`config.mk`:
```
export PLATFORM = ihp-sg13g2
export DESIGN_NAME = regfile_operand_fetch
export DESIGN_NICKNAME = d
export VERILOG_FILES = /design/src/rtl/regfile_operand_fetch.sv
export SDC_FILE = /design/constraint.sdc
export NUM_CORES = 1
export LEC_CHECK = 0
export ABC_AREA = 1
export BUFFER_PORTS_ARGS = -buffer_cell sg13g2_buf_2
export CORE_MARGIN = 20
export CORE_UTILIZATION = 35
export DETAILED_ROUTE_END_ITERATION = 16
export PLACE_DENSITY = 0.65
export SYNTH_ARGS = -nofsm -noshare
export SYNTH_HDL_FRONTEND = slang
export SYNTH_SLANG_ARGS = --single-unit
```
`constraint.sdc`:
```
create_clock -name clk -period 1.4 [get_ports clk]
set_clock_uncertainty 0.2 [all_clocks]
set_input_delay 0.28 -clock clk [delete_from_list [all_inputs] [get_ports clk]]
set_output_delay 0.28 -clock clk [all_outputs]
set_load 0.05 [all_outputs]
```
`src/rtl/regfile_operand_fetch.sv`:
```
// Operand fetch: drives register file reads, tracks pending writes,
// stalls on read-after-write hazards and bypasses same-cycle writeback.
module regfile_operand_fetch #(
  parameter int WIDTH = 8,
  parameter int AW    = 3
) (
  input  logic             clk,
  input  logic             rst_n,
  input  logic             in_valid,
  output logic             in_ready,
  input  logic [AW-1:0]    in_src_a,
  input  logic [AW-1:0]    in_src_b,
  input  logic [AW-1:0]    in_dst,
  input  logic             in_dst_en,
  output logic [AW-1:0]    rf_a_address,
  output logic [AW-1:0]    rf_b_address,
  input  logic [WIDTH-1:0] rf_a_data,
  input  logic [WIDTH-1:0] rf_b_data,
  input  logic             wb_valid,
  input  logic [AW-1:0]    wb_address,
  input  logic [WIDTH-1:0] wb_data,
  output logic             out_valid,
  input  logic             out_ready,
  output logic [WIDTH-1:0] out_a,
  output logic [WIDTH-1:0] out_b,
  output logic [AW-1:0]    out_dst,
  output logic             out_dst_en,
  output logic [7:0]       stall_cnt
);

  localparam int NREG = 1 << AW;

  typedef enum logic [1:0] {
    IDLE,
    FETCH,
    HOLD
  } state_t;

  state_t            state;
  logic [AW-1:0]     src_a_q;
  logic [AW-1:0]     src_b_q;
  logic [AW-1:0]     dst_q;
  logic              dst_en_q;
  logic [NREG-1:0]   scoreboard;
  logic              in_ready_q;

  logic              wb_hit_a;
  logic              wb_hit_b;
  logic              haz_a;
  logic              haz_b;
  logic              hazard;
  logic              fetch_done;
  logic [WIDTH-1:0]  opnd_a;
  logic [WIDTH-1:0]  opnd_b;
  logic [NREG-1:0]   sb_clr;
  logic [NREG-1:0]   sb_set;
  logic [NREG-1:0]   sb_next;

  assign rf_a_address = src_a_q;
  assign rf_b_address = src_b_q;
  assign in_ready     = in_ready_q;

  // Hazard detection and operand selection with writeback bypass
  always_comb begin
    wb_hit_a   = wb_valid && (wb_address == src_a_q);
    wb_hit_b   = wb_valid && (wb_address == src_b_q);
    haz_a      = (src_a_q != '0) && scoreboard[src_a_q] && !wb_hit_a;
    haz_b      = (src_b_q != '0) && scoreboard[src_b_q] && !wb_hit_b;
    hazard     = haz_a || haz_b;
    fetch_done = (state == FETCH) && !hazard;
    if (src_a_q == '0) begin
      opnd_a = '0;
    end else if (wb_hit_a) begin
      opnd_a = wb_data;
    end else begin
      opnd_a = rf_a_data;
    end
    if (src_b_q == '0) begin
      opnd_b = '0;
    end else if (wb_hit_b) begin
      opnd_b = wb_data;
    end else begin
      opnd_b = rf_b_data;
    end
  end

  // Scoreboard next value: writeback clears, issue sets, set wins
  always_comb begin
    sb_clr = '0;
    sb_set = '0;
    if (wb_valid && (wb_address != '0)) begin
      sb_clr[wb_address] = 1'b1;
    end
    if (fetch_done && dst_en_q && (dst_q != '0)) begin
      sb_set[dst_q] = 1'b1;
    end
    sb_next    = (scoreboard & ~sb_clr) | sb_set;
    sb_next[0] = 1'b0;
  end

  // Pending-write scoreboard
  always_ff @(posedge clk or negedge rst_n) begin
    if (!rst_n) begin
      scoreboard <= '0;
    end else begin
      scoreboard <= sb_next;
    end
  end

  // Issue FSM with registered handshake and operand outputs
  always_ff @(posedge clk or negedge rst_n) begin
    if (!rst_n) begin
      state      <= IDLE;
      in_ready_q <= 1'b1;
      src_a_q    <= '0;
      src_b_q    <= '0;
      dst_q      <= '0;
      dst_en_q   <= 1'b0;
      out_valid  <= 1'b0;
      out_a      <= '0;
      out_b      <= '0;
      out_dst    <= '0;
      out_dst_en <= 1'b0;
      stall_cnt  <= '0;
    end else begin
      unique case (state)
        IDLE: begin
          if (in_valid) begin
            src_a_q    <= in_src_a;
            src_b_q    <= in_src_b;
            dst_q      <= in_dst;
            dst_en_q   <= in_dst_en;
            in_ready_q <= 1'b0;
            state      <= FETCH;
          end
        end
        FETCH: begin
          if (hazard) begin
            if (stall_cnt != 8'hFF) begin
              stall_cnt <= stall_cnt + 8'd1;
            end
          end else begin
            out_a      <= opnd_a;
            out_b      <= opnd_b;
            out_dst    <= dst_q;
            out_dst_en <= dst_en_q;
            out_valid  <= 1'b1;
            state      <= HOLD;
          end
        end
        HOLD: begin
          if (out_ready) begin
            out_valid  <= 1'b0;
            in_ready_q <= 1'b1;
            state      <= IDLE;
          end
        end
        default: begin
          state      <= IDLE;
          in_ready_q <= 1'b1;
          out_valid  <= 1'b0;
        end
      endcase
    end
  end

endmodule

```
`ihp-sg13g2_excerpts/config.mk`:
```
# Excerpt of ihp-sg13g2/config.mk
# A value set with ?= is a default, which the design's own settings replace.
export DONT_USE_CELLS += \
sg13g2_lgcp_1 \
sg13g2_sighold \
sg13g2_slgcp_1 \
sg13g2_dfrbp_2
export IO_PLACER_V ?= Metal2
export IO_PLACER_H ?= Metal3
export CORE_MARGIN ?= 17.5
export PLACE_DENSITY ?= 0.65
export MIN_ROUTING_LAYER    ?= Metal2
export MAX_ROUTING_LAYER    ?= Metal5
```
`ihp-sg13g2_excerpts/tech.lef`:
```
# Excerpt of ihp-sg13g2/lef/sg13g2_tech.lef
LAYER Metal2
  TYPE ROUTING ;
  DIRECTION VERTICAL ;
  PITCH 0.48 ;
  WIDTH 0.20 ;
END Metal2
LAYER Metal3
  TYPE ROUTING ;
  DIRECTION HORIZONTAL ;
  PITCH 0.42 ;
  WIDTH 0.20 ;
END Metal3
LAYER Metal4
  TYPE ROUTING ;
  DIRECTION VERTICAL ;
  PITCH 0.48 ;
  WIDTH 0.20 ;
END Metal4
LAYER Metal5
  TYPE ROUTING ;
  DIRECTION HORIZONTAL ;
  PITCH 0.42 ;
  WIDTH 0.20 ;
END Metal5
# Excerpt of ihp-sg13g2/lef/sg13g2_stdcell.lef
SITE CoreSite
  CLASS CORE ;
  SIZE 0.48 BY 3.78 ;
END CoreSite
```
`ihp-sg13g2_excerpts/setRC.tcl`:
```
# Excerpt of ihp-sg13g2/setRC.tcl
# kohm/um and pF/um, for estimates until the routed wires are extracted.
set_layer_rc -layer Metal2 -resistance 2.53519E-03 -capacitance 1.69121E-04
set_layer_rc -layer Metal3 -resistance 1.54329E-03 -capacitance 1.82832E-04
set_layer_rc -layer Metal4 -resistance 6.31424E-04 -capacitance 1.66454E-04
set_layer_rc -layer Metal5 -resistance 6.84051E-04 -capacitance 8.57431E-05
set_wire_rc -signal -resistance 2.07259E-03 -capacitance 1.73072E-04
set_wire_rc -clock -resistance 2.48603E-03 -capacitance 1.44812E-04
```
`ihp-sg13g2_excerpts/cells.lib`:
```
/* Excerpt of the cell library that the flow read, with its values unchanged. Cells: for some kinds
   of gate, the type with the most instances after synthesis (run 1). Some cells of the worst setup
   path after synthesis (run 1) are included. Delay tables are given for some arcs of that path, cut
   to the rows and columns near its slews and loads. Where several tables fit an arc's edges, the
   slowest sets its delay; tables that set no delay on this path are left out. Everything else is
   left out. */
/* ihp-sg13g2/lib/sg13g2_stdcell_typ_1p20V_25C.lib */
library (sg13g2_stdcell_typ_1p20V_25C) {
  delay_model : table_lookup;
  capacitive_load_unit (1,pf);
  leakage_power_unit : "1pW";
  time_unit : "1ns";
  voltage_unit : "1V";
  input_threshold_pct_fall : 50;
  input_threshold_pct_rise : 50;
  nom_temperature : 25;
  nom_voltage : 1.2;
  output_threshold_pct_fall : 50;
  output_threshold_pct_rise : 50;
  slew_lower_threshold_pct_fall : 20;
  slew_lower_threshold_pct_rise : 20;
  slew_upper_threshold_pct_fall : 80;
  slew_upper_threshold_pct_rise : 80;
  operating_conditions (sg13g2_stdcell_typ_1p20V_25C) {
    process : 1;
    temperature : 25;
    voltage : 1.2;
  }
  lu_table_template (TIMING_DELAY_7x7ds1) {
    variable_1 : input_net_transition;
    variable_2 : total_output_net_capacitance;
  }
  cell (sg13g2_a21oi_1) {
    area : 9.072;
    cell_leakage_power : 114.477;
    pin (Y) {
      direction : "output";
      function : "!((A1*A2)+B1)";
      max_capacitance : 0.3;
    }
    pin (A1) {
      direction : "input";
      capacitance : 0.00301392;
      rise_capacitance : 0.00298592;
      fall_capacitance : 0.00304192;
    }
    pin (A2) {
      direction : "input";
      capacitance : 0.00304949;
      rise_capacitance : 0.00309582;
      fall_capacitance : 0.00300316;
    }
    pin (B1) {
      direction : "input";
      capacitance : 0.00287829;
      rise_capacitance : 0.0029488;
      fall_capacitance : 0.00280779;
    }
  }
  cell (sg13g2_and2_1) {
    area : 9.072;
    pin (X) {
      direction : "output";
      function : "(A*B)";
      max_capacitance : 0.3;
      timing () {
        related_pin : "A";
        timing_sense : positive_unate;
        timing_type : combinational;
        cell_rise (TIMING_DELAY_7x7ds1) {
          index_1 ("0.0186, 0.0966, 0.174");
          index_2 ("0.001, 0.0234");
          values ( \
            "0.0662975, 0.135082", \
            "0.0984872, 0.168245", \
            "0.119611, 0.190195" \
          );
        }
      }
    }
    pin (A) {
      direction : "input";
      capacitance : 0.00254256;
      rise_capacitance : 0.00254437;
      fall_capacitance : 0.00254074;
    }
    pin (B) {
      direction : "input";
      capacitance : 0.00253612;
      rise_capacitance : 0.0025895;
      fall_capacitance : 0.00248274;
    }
  }
  cell (sg13g2_buf_8) {
    area : 23.5872;
    pin (X) {
      direction : "output";
      function : "A";
      max_capacitance : 2.4;
      timing () {
        related_pin : "A";
        timing_sense : positive_unate;
        timing_type : combinational;
        cell_rise (TIMING_DELAY_7x7ds1) {
          index_1 ("0.0186, 0.0966, 0.174");
          index_2 ("0.001, 0.1872, 0.312");
          values ( \
            "0.0558704, 0.128711, 0.172578", \
            "0.0936785, 0.167695, 0.211413", \
            "0.118276, 0.194256, 0.23788" \
          );
        }
      }
    }
    pin (A) {
      direction : "input";
      capacitance : 0.00856578;
      rise_capacitance : 0.00870885;
      fall_capacitance : 0.00842272;
    }
  }
  cell (sg13g2_dfrbpq_1) {
    area : 48.9888;
    cell_leakage_power : 510.516;
    pin (Q) {
      direction : "output";
      function : "IQ";
      max_capacitance : 0.3;
      timing () {
        related_pin : "CLK";
        timing_sense : non_unate;
        timing_type : rising_edge;
        cell_rise (TIMING_DELAY_7x7ds1) {
          index_1 ("0.0186, 0.0966");
          index_2 ("0.039, 0.0648");
          values ( \
            "0.264872, 0.336742", \
            "0.303134, 0.374646" \
          );
        }
      }
    }
    pin (CLK) {
      direction : "input";
      capacitance : 0.00276968;
      rise_capacitance : 0.00296935;
      fall_capacitance : 0.00253673;
    }
    pin (D) {
      direction : "input";
      capacitance : 0.00141962;
      rise_capacitance : 0.00140953;
      fall_capacitance : 0.00142972;
    }
    pin (RESET_B) {
      direction : "input";
      capacitance : 0.00508666;
      rise_capacitance : 0.00509659;
      fall_capacitance : 0.00507838;
    }
    ff (IQ,IQN) {
      clear : "RESET_B'";
      clocked_on : "CLK";
      next_state : "D";
    }
  }
  cell (sg13g2_nand2_1) {
    area : 7.2576;
    cell_leakage_power : 81.2456;
    pin (Y) {
      direction : "output";
      function : "!(A*B)";
      max_capacitance : 0.3;
    }
    pin (A) {
      direction : "input";
      capacitance : 0.00288593;
      rise_capacitance : 0.00292764;
      fall_capacitance : 0.00284422;
    }
    pin (B) {
      direction : "input";
      capacitance : 0.00297812;
      rise_capacitance : 0.00309603;
      fall_capacitance : 0.0028602;
    }
  }
  cell (sg13g2_nand2_2) {
    area : 10.8864;
    pin (Y) {
      direction : "output";
      function : "!(A*B)";
      max_capacitance : 0.6;
      timing () {
        related_pin : "B";
        timing_sense : negative_unate;
        timing_type : combinational;
        cell_rise (TIMING_DELAY_7x7ds1) {
          index_1 ("0.0186, 0.0966");
          index_2 ("0.001, 0.0468");
          values ( \
            "0.0246127, 0.0903247", \
            "0.0487727, 0.133504" \
          );
        }
      }
    }
    pin (A) {
      direction : "input";
      capacitance : 0.00559162;
      rise_capacitance : 0.00568422;
      fall_capacitance : 0.00549903;
    }
    pin (B) {
      direction : "input";
      capacitance : 0.00571313;
      rise_capacitance : 0.00595231;
      fall_capacitance : 0.00547395;
    }
  }
  cell (sg13g2_nor2_1) {
    area : 7.2576;
    cell_leakage_power : 82.9235;
    pin (Y) {
      direction : "output";
      function : "!(A+B)";
      max_capacitance : 0.3;
      timing () {
        related_pin : "B";
        timing_sense : negative_unate;
        timing_type : combinational;
        cell_rise (TIMING_DELAY_7x7ds1) {
          index_1 ("0.0966, 0.174, 0.3294");
          index_2 ("0.001, 0.0234");
          values ( \
            "0.0583183, 0.203188", \
            "0.0706742, 0.236449", \
            "0.0875366, 0.294866" \
          );
        }
      }
    }
    pin (A) {
      direction : "input";
      capacitance : 0.00304068;
      rise_capacitance : 0.00301218;
      fall_capacitance : 0.00306918;
    }
    pin (B) {
      direction : "input";
      capacitance : 0.00291906;
      rise_capacitance : 0.00299277;
      fall_capacitance : 0.00284534;
    }
  }
  cell (sg13g2_o21ai_1) {
    area : 9.072;
    cell_leakage_power : 126.64;
    pin (Y) {
      direction : "output";
      function : "!((A1+A2)*B1)";
      max_capacitance : 0.3;
      timing () {
        related_pin : "B1";
        timing_sense : negative_unate;
        timing_type : combinational;
        when : "(!A1 * A2)";
        cell_rise (TIMING_DELAY_7x7ds1) {
          index_1 ("0.0186, 0.0966");
          index_2 ("0.001, 0.0234");
          values ( \
            "0.0262113, 0.103863", \
            "0.049992, 0.147256" \
          );
        }
      }
    }
    pin (A1) {
      direction : "input";
      capacitance : 0.00337155;
      rise_capacitance : 0.00346418;
      fall_capacitance : 0.00327892;
    }
    pin (A2) {
      direction : "input";
      capacitance : 0.0033406;
      rise_capacitance : 0.00352754;
      fall_capacitance : 0.00315366;
    }
    pin (B1) {
      direction : "input";
      capacitance : 0.00320963;
      rise_capacitance : 0.00329962;
      fall_capacitance : 0.00311964;
    }
  }
}
```
# Use of the excerpt's cells after synthesis (run 1)
# synth_cells_by_type
lib_cell	n	total_area_um2
nand2_1	54	391.9
o21ai_1	52	471.7
dfrbpq_1	49	2400.5
nor2_1	39	283.0
a21oi_1	17	154.2
and2_1	2	18.1
buf_8	1	23.6
nand2_2	1	10.9
types not in the excerpt (18)	91	841.9
all cells	306	4595.9

# Cell delays on the worst setup path before layout (run 1)
# OpenSTA, ideal clock, no wires.
# synth_path_start
path_type	register to register
launch_clock_arrival_ns	0.0000
# synth_arcs
lib_cell	pins	edge_in_out	input_slew_ns	fanout	load_pF	cell_delay_ns
dfrbpq_1	CLK->Q	rise->rise	0.0000	4	0.0642	0.3261
nand2_1	A->Y	rise->fall	0.2668	2	0.0079	0.1251
nor2_1	B->Y	fall->rise	0.0973	3	0.0110	0.1229
nand3_1	A->Y	rise->fall	0.1177	2	0.0079	0.1210
nor2_1	B->Y	fall->rise	0.1190	2	0.0076	0.1067
and2_1	A->X	rise->rise	0.0967	2	0.0058	0.1134
nand2_1	A->Y	rise->fall	0.0428	1	0.0055	0.0572
nand2_2	B->Y	fall->rise	0.0689	4	0.0175	0.0683
buf_8	A->X	rise->rise	0.0570	10	0.0347	0.0878
nand2_1	A->Y	rise->fall	0.0323	1	0.0031	0.0433
o21ai_1	B1->Y	fall->rise	0.0595	1	0.0014	0.0403
# synth_path_end
t_arrival_ns	1.2121
required_time_ns	1.0717
slack_ns	-0.1404

==> out/qor.csv, run 1 <==
metric,value,unit
clk_latency,240,ps
grt_util_metal2,14.4,%
worstSetupPathType,flip-flop to flip-flop,
io_pins,78,
synth_compound_area_share,14.2,%
clk_path_buf_depth,2,
die_area,23900,sq um
hold_path_startpoint,in_src_b[1],
yosysMostFrequentCell,nand2_1,
period_minus_slack,1430,ps
startpoint,rf_b_address[2],
globalRouteTotalUtil,6.07,%
drt-total-wl,10500,um
die_y,155,um
syn_area,4600,sq um
top_usage_layer,Metal2,
synth_area_leaders,"dfrbpq_1, o21ai_1, nand2_1, nor2_1, nand3_1",
dp_slack,-192,ps
io_buffer_count,77,
synth_comb_area_leader,simple AND/OR/NAND/NOR gates,
drive_above_1_share,30.5,%
drt_iter0_drc,125,
wire_per_inst,23.2,um
route.detailed.drc,0,
final_net_count,489,
cp-start-kind,flip-flop,
n_antenna_cell,0,
power_density,1060,nW/um^2
grt_max_degree,9,
coreArea,12500,sq um
cap_violations,0,
p_leak,430,nW
synth-xor-area-share,2.84,%
cp-end-kind,flip-flop,
htreeDepth,3,
tightest_slew,341,ps
ir_drop,18.4,mV
ys_seq_area_share,52.2,%
fin_tns_setup,-590,ps
ant_nets,0,
overflow,0,
dpl.hpwl,8180,um
synthMuxAreaShare,0,%
layout-area-overhead-vs-synth,32.0,%
tap_cells,0,
first_pass_iters,4,
synth_nets,348,
drv_fanout,0,
antenna_found_initial,0,
cts.clk_slew.worst_paths,60,ps
globalRoutemetal3Util,10.3,%
ys_types,26,
cts-root-buf,buf_4,
setup_ws,-34.6,ps
drv_slew,0,
std_cell_rows,29,
synth_commonest_cells,"nand2_1, o21ai_1, dfrbpq_1, nor2_1, nand3_1",
status,"complete, but fails checks",
grt_use_metal4,0,%
hold_violations,0,
die_w,155,um
setup_viol,28,
initial_utilization,36.7,%
hold_ws,15.3,ps
cts_sinks,49,
synthSimpleGateAreaFrac,25.5,%
final_cells,452,
first_global_vias,2535,
vias,2442,
syn_inst,306,
cpMaxStageDelayCell,dfrbpq_2,
synth-main-ff-cell,dfrbpq_1,
synth_top_area_cell,dfrbpq_1,
grt_pass1_wl,16100,um
ys_seq_elements,49,
worstPathArrival,1350,ps
placedCellCount,417,
numCtsBuffers,9,
failed_checks,negative setup slack,
worst_hold_path_type,primary input to flip-flop,
avgSynthCellArea,15.0,sq um
rsz0062_at_grt,true,
gp_congestion,0.521,
period_share,102,%
cts_tree,built,
reg2reg_from,rf_b_address[2],
total_power,6.41,mW
relSlewSlack,86.4,%
ys_warn_count,1,
fmax,0.697,GHz
worst_ep_required_time,1310,ps
cpPeakStageDelay,240,ps
synth_top_area_share,52.2,%
path_cells,buf_1 -> nor2_1 -> nor3_1 -> nor2_1 -> nor2_2 -> nand2_2 -> nand3_1 -> buf_1 -> buf_8 -> buf_4 -> nand2_1 -> o21ai_1,
critPathMaxFanout,8,
drt-vias-per-instance,5.40,
## final cells by class
type,instances,area [sq um]
timing repair buffer,139,1320
fill,785,6460
multi-input combinational,225,2010
sequential,49,2420
clock inverter,7,38.1
inverter,23,151
clock buffer,9,131
## layout by cell type (no fill, tap or decap), types with 3 or more instances in the layout
| master | n |
|---|---|
| nand2_1 | 45 |
| inv_1 | 24 |
| nor2_2 | 6 |
| nor2_1 | 35 |
| xnor2_1 | 8 |
| inv_4 | 4 |
| buf_8 | 4 |
| dlygate4sd3_1 | 3 |
| a21oi_1 | 15 |
| o21ai_1 | 52 |
| dfrbpq_1 | 40 |
| buf_4 | 19 |
| buf_1 | 42 |
| dfrbpq_2 | 9 |
| nand3_1 | 20 |
| nor2b_1 | 17 |
| buf_2 | 80 |
| nand2b_1 | 3 |
| nand2_2 | 10 |
## critical path: cells and delay by family (launching register included)
kind                   cells  cell delay (ps)
AO/OA/AOI/OAI              1               40
buffers and inverters      4              400
flip-flops                 1              240
AND/OR/NAND/NOR            7              440
## path summary, 6_finish.rpt
path / slack, ps / to / cells after the start
min in group asynchronous: 80 / stall_cnt[5] / 1
max in group asynchronous: 530 / dst_q[2] / 3
worst min register to register: 90 / out_dst[0] / 2
worst max register to register: -30 / out_a[4] / 12
worst max-delay path: -30 / out_a[4] / 12
worst min-delay path: 20 / rf_b_address[1] / 3
## power breakdown
part	internal, mW	switching, mW
sequential	2.75	0.273
clock	0.252	0.332
combinational	1.05	1.75
total	4.05	2.36
## what timing repair did
item	in CTS	in global routing
endpoints found under the setup margin	26	37
hold buffers	0	3
hold endpoints to repair	0	3
pin swaps	3	12
setup buffers	6	10
resized for setup	4	13
## flip-flops by register name, indices dropped and copies added, names as in the netlist, 2 cells and up
register and flops:
out_a 8, out_b 8, stall_cnt 8, scoreboard 7
dst_q 3, out_dst 3, rf_a_address 3, rf_b_address 3
state 2
## cell families after synthesis
| family | after synthesis |
|---|---|
| compound gates | 71 |
| xor+xnor | 9 |
| buf+inv | 32 |
| simple gates | 145 |
| flops | 49 |
## routing by layer
metal	vias up	routed length (um)
Metal5	-	0
Metal4	0	136
Metal3	36	4800
Metal1	1331	-
Metal2	1075	5560
## per-stage QoR
stage          instance area, sq um  util [%]
5_1_grt                        6070      48.4
2_1_floorplan                  4640         -
3_3_place_gp                   5640      45.0
3_5_place_dp                   5640      45.0
4_1_cts                        5880      46.9
6_report                       6070      48.4
Note: power is estimated with default switching activity, not from simulation.
==> run 2: changes to the inputs <==
--- a/config.mk
+++ b/config.mk
@@ -7,10 +7,12 @@
 export LEC_CHECK = 0
 export ABC_AREA = 1
 export BUFFER_PORTS_ARGS = -buffer_cell sg13g2_buf_2
+export CAP_MARGIN = 20
 export CORE_MARGIN = 20
 export CORE_UTILIZATION = 35
 export DETAILED_ROUTE_END_ITERATION = 16
-export PLACE_DENSITY = 0.65
+export PLACE_DENSITY = 0.62
+export SETUP_SLACK_MARGIN = 0.05
 export SYNTH_ARGS = -nofsm -noshare
 export SYNTH_HDL_FRONTEND = slang
 export SYNTH_SLANG_ARGS = --single-unit
==> constraint.sdc (replaced) <==
create_clock -name clk -period 1.33 [get_ports clk]
set_clock_uncertainty 0.2 [all_clocks]
set_input_delay 0.266 -clock clk [delete_from_list [all_inputs] [get_ports clk]]
set_output_delay 0.266 -clock clk [all_outputs]
set_load 0.05 [all_outputs]
==> run 2 against run 1 <==
  * The flow still finishes with violations (negative setup slack)
  * Setup slack worse by 87 ps
  * Critical path depth stayed put
  * Die area did not move
==> out/qor.csv, run 2 (synthesized netlist as in run 1, its figures left out) <==
metric,value,unit
die_y,155,um
status,"complete, but fails checks",
clockPowerShare,8.2,%
grt_use_metal4,0,%
fmax,0.689,GHz
internal-power,4.73,mW
vias,2493,
cpMaxStageDelayCell,dfrbpq_2,
drive_above_1_share,35.1,%
first_global_vias,2569,
die_w,155,um
worstSetupPathType,flip-flop to flip-flop,
drt-vias-per-instance,5.27,
ir_drop,18.1,mV
period_share,109,%
clk_path_buf_depth,2,
wire_per_inst,22.6,um
mostFrequentLayoutCells,"buf_2, o21ai_1, buf_1",
drt-total-wl,10700,um
tap_cells,0,
fin_tns_setup,-2780,ps
antenna_found_initial,0,
dpl.hpwl,8340,um
drv_fanout,0,
n_antenna_cell,0,
cpPeakStageDelay,240,ps
grt_pass1_wl,16300,um
coreArea,12500,sq um
cp-end-kind,flip-flop,
die_area,23900,sq um
worstPathArrival,1360,ps
io_pins,78,
grt_max_degree,9,
wirelength_metal2,5930,um
cap_violations,0,
worst_hold_path_type,primary input to flip-flop,
period_minus_slack,1450,ps
critPathMaxFanout,8,
io_buffer_count,77,
crit_family,simple AND/OR/NAND/NOR gates,
layout-area-overhead-vs-synth,42.7,%
relSlewSlack,89.5,%
cp-start-kind,flip-flop,
worst_ep_required_time,1230,ps
first_pass_iters,4,
dp_slack,-218,ps
metal4WireLength,126,um
rsz0062_at_grt,true,
setup_ws,-121,ps
ant_nets,0,
cts_sinks,49,
clk_latency,230,ps
setup_viol,36,
num-fill-cells,742,
path_cells,inv_4 -> buf_4 -> nor2_2 -> nor3_2 -> nor2_2 -> nor2_2 -> nand2_2 -> and2_2 -> nor2b_2 -> nand2_2 -> buf_8 -> o21ai_1,
p_sw_share,35.5,%
globalRoutemetal3Util,9.66,%
cts-root-buf,buf_4,
top_usage_layer,Metal2,
overflow,0,
tightest_slew,262,ps
top_regs,"out_a (8), out_b (8), stall_cnt (8)",
final_cells,473,
route.detailed.drc,0,
std_cell_rows,29,
power_density,1120,nW/um^2
htreeDepth,3,
cts_tree,built,
drt_iter0_drc,66,
cpMostUsedCell,nor2_2,
cp.buffers_inverters,3,
final_net_count,510,
drv_slew,0,
grt_util_metal2,15.4,%
initial_utilization,36.7,%
hold_violations,0,
seq_power_share,43.6,%
failed_checks,negative setup slack,
p_comb_share,48.2,%
placedCellCount,433,
numCtsBuffers,9,
p_leak,412,nW
gp_congestion,0.514,
wl_metal3,4650,um
globalRouteTotalUtil,6.08,%
final_common_cell,buf_2,
cts.clk_slew.worst_paths,50,ps
p_sw,2.60,mW
==> run 2: final cells by class <==
class / count / area (sq um) / area share, %
multi-input cells: 225 / 2070 / 31.6
clock buffers: 9 / 131 / 1.99
inverters: 23 / 147 / 2.24
repair buffers: 160 / 1750 / 26.7
clock inverters: 7 / 38.1 / 0.581
flip-flops and latches: 49 / 2420 / 36.8
==> run 2: path summary, 6_finish.rpt <==
kind                                  from      endpoint  slack [ps]  depth (start not counted)
setup / recovery           rf_b_address[2]  stall_cnt[5]        -120                         12
hold / removal                   in_dst[1]      dst_q[1]          20                          3
setup reg to reg           rf_b_address[2]  stall_cnt[5]        -120                         12
hold reg to reg                   out_b[1]      out_b[1]          90                          2
max in group asynchronous            rst_n  stall_cnt[3]         520                          3
min in group asynchronous            rst_n      out_a[0]         160                          2
==> run 2: metrics by stage <==
stage	power (mW)	instance area, sq um	utilization (%)	hold slack, ps
after floorplan	5.05	4640	-	73.4
after global placement	5.97	5760	46.0	77.8
after detailed placement	6.00	5760	46.0	81.5
after CTS	7.10	6380	51.0	5.03
after global routing	7.72	6560	52.4	4.94
final	7.32	6560	52.4	16.0
==> run 2: power groups by stage <==
stage	Combinational, mW	Sequential, mW	Clock (mW)
3_3_place_gp	2.76	3.21	0
2_1_floorplan	1.20	3.85	0
5_1_grt	3.80	3.24	0.682
4_1_cts	3.28	3.19	0.635
6_report	3.53	3.19	0.603
3_5_place_dp	2.79	3.21	0
==> run 2: what timing repair did <==
action                                  4_1_cts  5_1_grt
hold buffers                                  8        0
pin swaps                                    18       22
resized for setup                            33       26
setup buffers                                14        9
endpoints found under the setup margin       37       39
endpoints found under the hold margin         8        0
==> run 2: layer usage <==
layer,vias to the layer above,share of wire [%]
Metal5,-,0
Metal4,0,1.2
Metal3,26,43
Metal2,1093,55
Metal1,1374,-
==> run 2: worst register-to-register path, stage delays in order, from the launching register on <==
cell,delay (ps)
dfrbpq_2,240
inv_4,40
buf_4,90
nor2_2,30
nor3_2,90
nor2_2,50
nor2_2,70
nand2_2,60
and2_2,100
nor2b_2,70
nand2_2,100
buf_8,110
o21ai_1,80
==> run 3: changes to the inputs <==
--- a/config.mk
+++ b/config.mk
@@ -9,9 +9,9 @@
 export BUFFER_PORTS_ARGS = -buffer_cell sg13g2_buf_2
 export CAP_MARGIN = 20
 export CORE_MARGIN = 20
-export CORE_UTILIZATION = 35
+export CORE_UTILIZATION = 49
 export DETAILED_ROUTE_END_ITERATION = 16
-export PLACE_DENSITY = 0.62
+export PLACE_DENSITY = 0.81
 export SETUP_SLACK_MARGIN = 0.05
 export SYNTH_ARGS = -nofsm -noshare
 export SYNTH_HDL_FRONTEND = slang
==> constraint.sdc (replaced) <==
create_clock -name clk -period 1.79 [get_ports clk]
set_clock_uncertainty 0.2 [all_clocks]
set_input_delay 0.358 -clock clk [delete_from_list [all_inputs] [get_ports clk]]
set_output_delay 0.358 -clock clk [all_outputs]
set_load 0.05 [all_outputs]
==> run 3 against run 2 <==
  * The run now ends clean
  * Non-clock buffer count is 61 lower
  * Final cell count decreased by 13%
  * Clock power decreased by 27%
  * Core utilization up 11 points
  * Sequential share of layout area rose by 6.3 points
  * Critical path depth did not move
  * Clock-buffer cell count unchanged
  * Routed wire length down 10%
  * Setup slack gained 310 ps
  * Maximum frequency down 9.6%
  * Worst hold slack better by 78 ps
  * Flip-flop and latch count is the same
  * Critical path type unchanged
  * Critical endpoint is now out_a[6]
  * Largest power group is now sequential cells
  * Highest routed layer unchanged
==> out/qor.csv, run 3 (synthesized netlist as in run 1, its figures left out) <==
metric,value,unit
clk_latency,230,ps
die_w,137,um
hold_violations,0,
wire_per_inst,23.4,um
antenna_found_initial,0,
drt-vias-per-instance,5.65,
cpMostUsedCell,nor2_1,
cpMaxStageDelayCell,dfrbpq_1,
critPathMaxFanout,8,
tap_cells,0,
cpPeakStageDelay,250,ps
setup_viol,0,
worst_hold_path_type,primary input to flip-flop,
first_pass_iters,4,
gp_congestion,0.565,
final_common_cell,buf_2,
relSlewSlack,88.1,%
num-fill-cells,473,
reg2reg_to,out_a[6],
holdPathEnd,rf_a_address[1],
worstSetupPathType,flip-flop to flip-flop,
final_cells,412,
vias,2326,
numCtsBuffers,9,
rr_worst_depth,12,
fin_tns_setup,0,ps
grt_max_degree,9,
coreArea,8750,sq um
initial_utilization,52.5,%
reg2reg_from,rf_b_address[2],
grt_pass1_wl,15400,um
cts.repair.resized,0,
io_pins,78,
hold_depth,3,
drt_iter0_drc,120,
tightest_slew,299,ps
drv_fanout,0,
p_leak,228,nW
hold_buffers,0,
period_share,89.7,%
cts.clk_slew.worst_paths,50,ps
drv_slew,0,
total_power,4.70,mW
fmax,0.623,GHz
cp-start-kind,flip-flop,
overflow,0,
htreeDepth,3,
cts_sinks,49,
top_regs,"out_a (8), out_b (8), stall_cnt (8)",
layout-area-overhead-vs-synth,21.0,%
std_cell_rows,24,
final_net_count,449,
rsz0062_at_grt,false,
io_buffer_count,77,
first_global_vias,2412,
drt-total-wl,9630,um
globalRouteTotalUtil,7.24,%
post-cts-setup-buffers,0,
power_density,844,nW/um^2
die_y,137,um
worst_ep_required_time,1690,ps
placedCellCount,396,
hold_path_startpoint,in_src_a[1],
multi_input_area,1950,sq um
die_area,18700,sq um
status,"complete, no violations",
ir_drop,9.67,mV
hold_ws,94.0,ps
ff_latch_area,2400,sq um
route.detailed.drc,0,
ant_nets,0,
clk_path_buf_depth,2,
worstPathArrival,1510,ps
r2r_slack,180,ps
dpl.hpwl,7770,um
n_antenna_cell,0,
cp-end-kind,flip-flop,
period_minus_slack,1610,ps
cap_violations,0,
cts_tree,built,
drive_above_1_share,25.0,%
mostFrequentLayoutCells,"buf_2, nand2_1, o21ai_1",
cts-root-buf,buf_4,
path_cells,buf_1 -> nor2_1 -> nor3_1 -> nor2_1 -> nor2_1 -> nand2_1 -> nand3_1 -> buf_4 -> buf_1 -> buf_4 -> nand2_1 -> o21ai_1,
==> run 3: cell count changes in the layout (fill, tap and decap cells not counted), moves of 8 or more <==
cell           previous run  this run
buf_2                    88        79
dlygate4sd3_1             8         0
nand2_1                  42        54
nand2_2                  13         1
buf_8                    11         1
nor2_2                   10         2
buf_1                    45        16
dfrbpq_2                  9         0
nor2_1                   31        39
dfrbpq_1                 40        49
==> run 3: per-layer routing <==
metal   global-route usage [%]  up-vias  wire length, um
Metal5                       0        -                0
Metal4                       0        0              216
Metal3                    11.2       48             4350
Metal2                    18.6     1028             5070
Metal1                       -     1250                -
==> run 3: worst max path at each step <==
stage                          from           end  slack [ps]  cells after the start
floorplan              stall_cnt[0]  stall_cnt[4]         250                     10
global placement      wb_address[0]      out_b[7]         130                     11
detailed placement    wb_address[0]  stall_cnt[3]          80                     11
CTS                 rf_a_address[2]      out_a[6]         180                     11
global route        rf_a_address[2]  stall_cnt[5]          50                     10
finish              rf_b_address[2]      out_a[6]         180                     12
==> run 3: final cells by class <==
cell class / instances / share of cell area [%]
clock buffer: 9 / 2.35
clock inverter: 7 / 0.685
inverter: 23 / 2.51
multi-input combinational: 225 / 35.1
sequential: 49 / 43.2
timing repair buffer: 99 / 16.2
==> run 3: power breakdown <==
part,internal [mW],switching [mW]
clock network,0.197,0.246
logic,0.628,1.28
registers,2.13,0.207
total,2.96,1.74
==> run 3: through the flow <==
stage / instance area, sq um / util (%) / worst slack, ps
floorplan: 4600 / - / 250
global placement: 5390 / 61.6 / 133
detailed placement: 5390 / 61.6 / 81.7
CTS: 5560 / 63.6 / 184
global route: 5560 / 63.6 / 54.7
finish: 5560 / 63.6 / 184
==> run 3: worst max-delay path: cells and delay by family (launching register included) <==
family	cells	cell delay (ps)
AOI/OAI and AO/OA	1	40
DFF	1	250
and+or+nand+nor	7	470
buffers and inverters	4	520
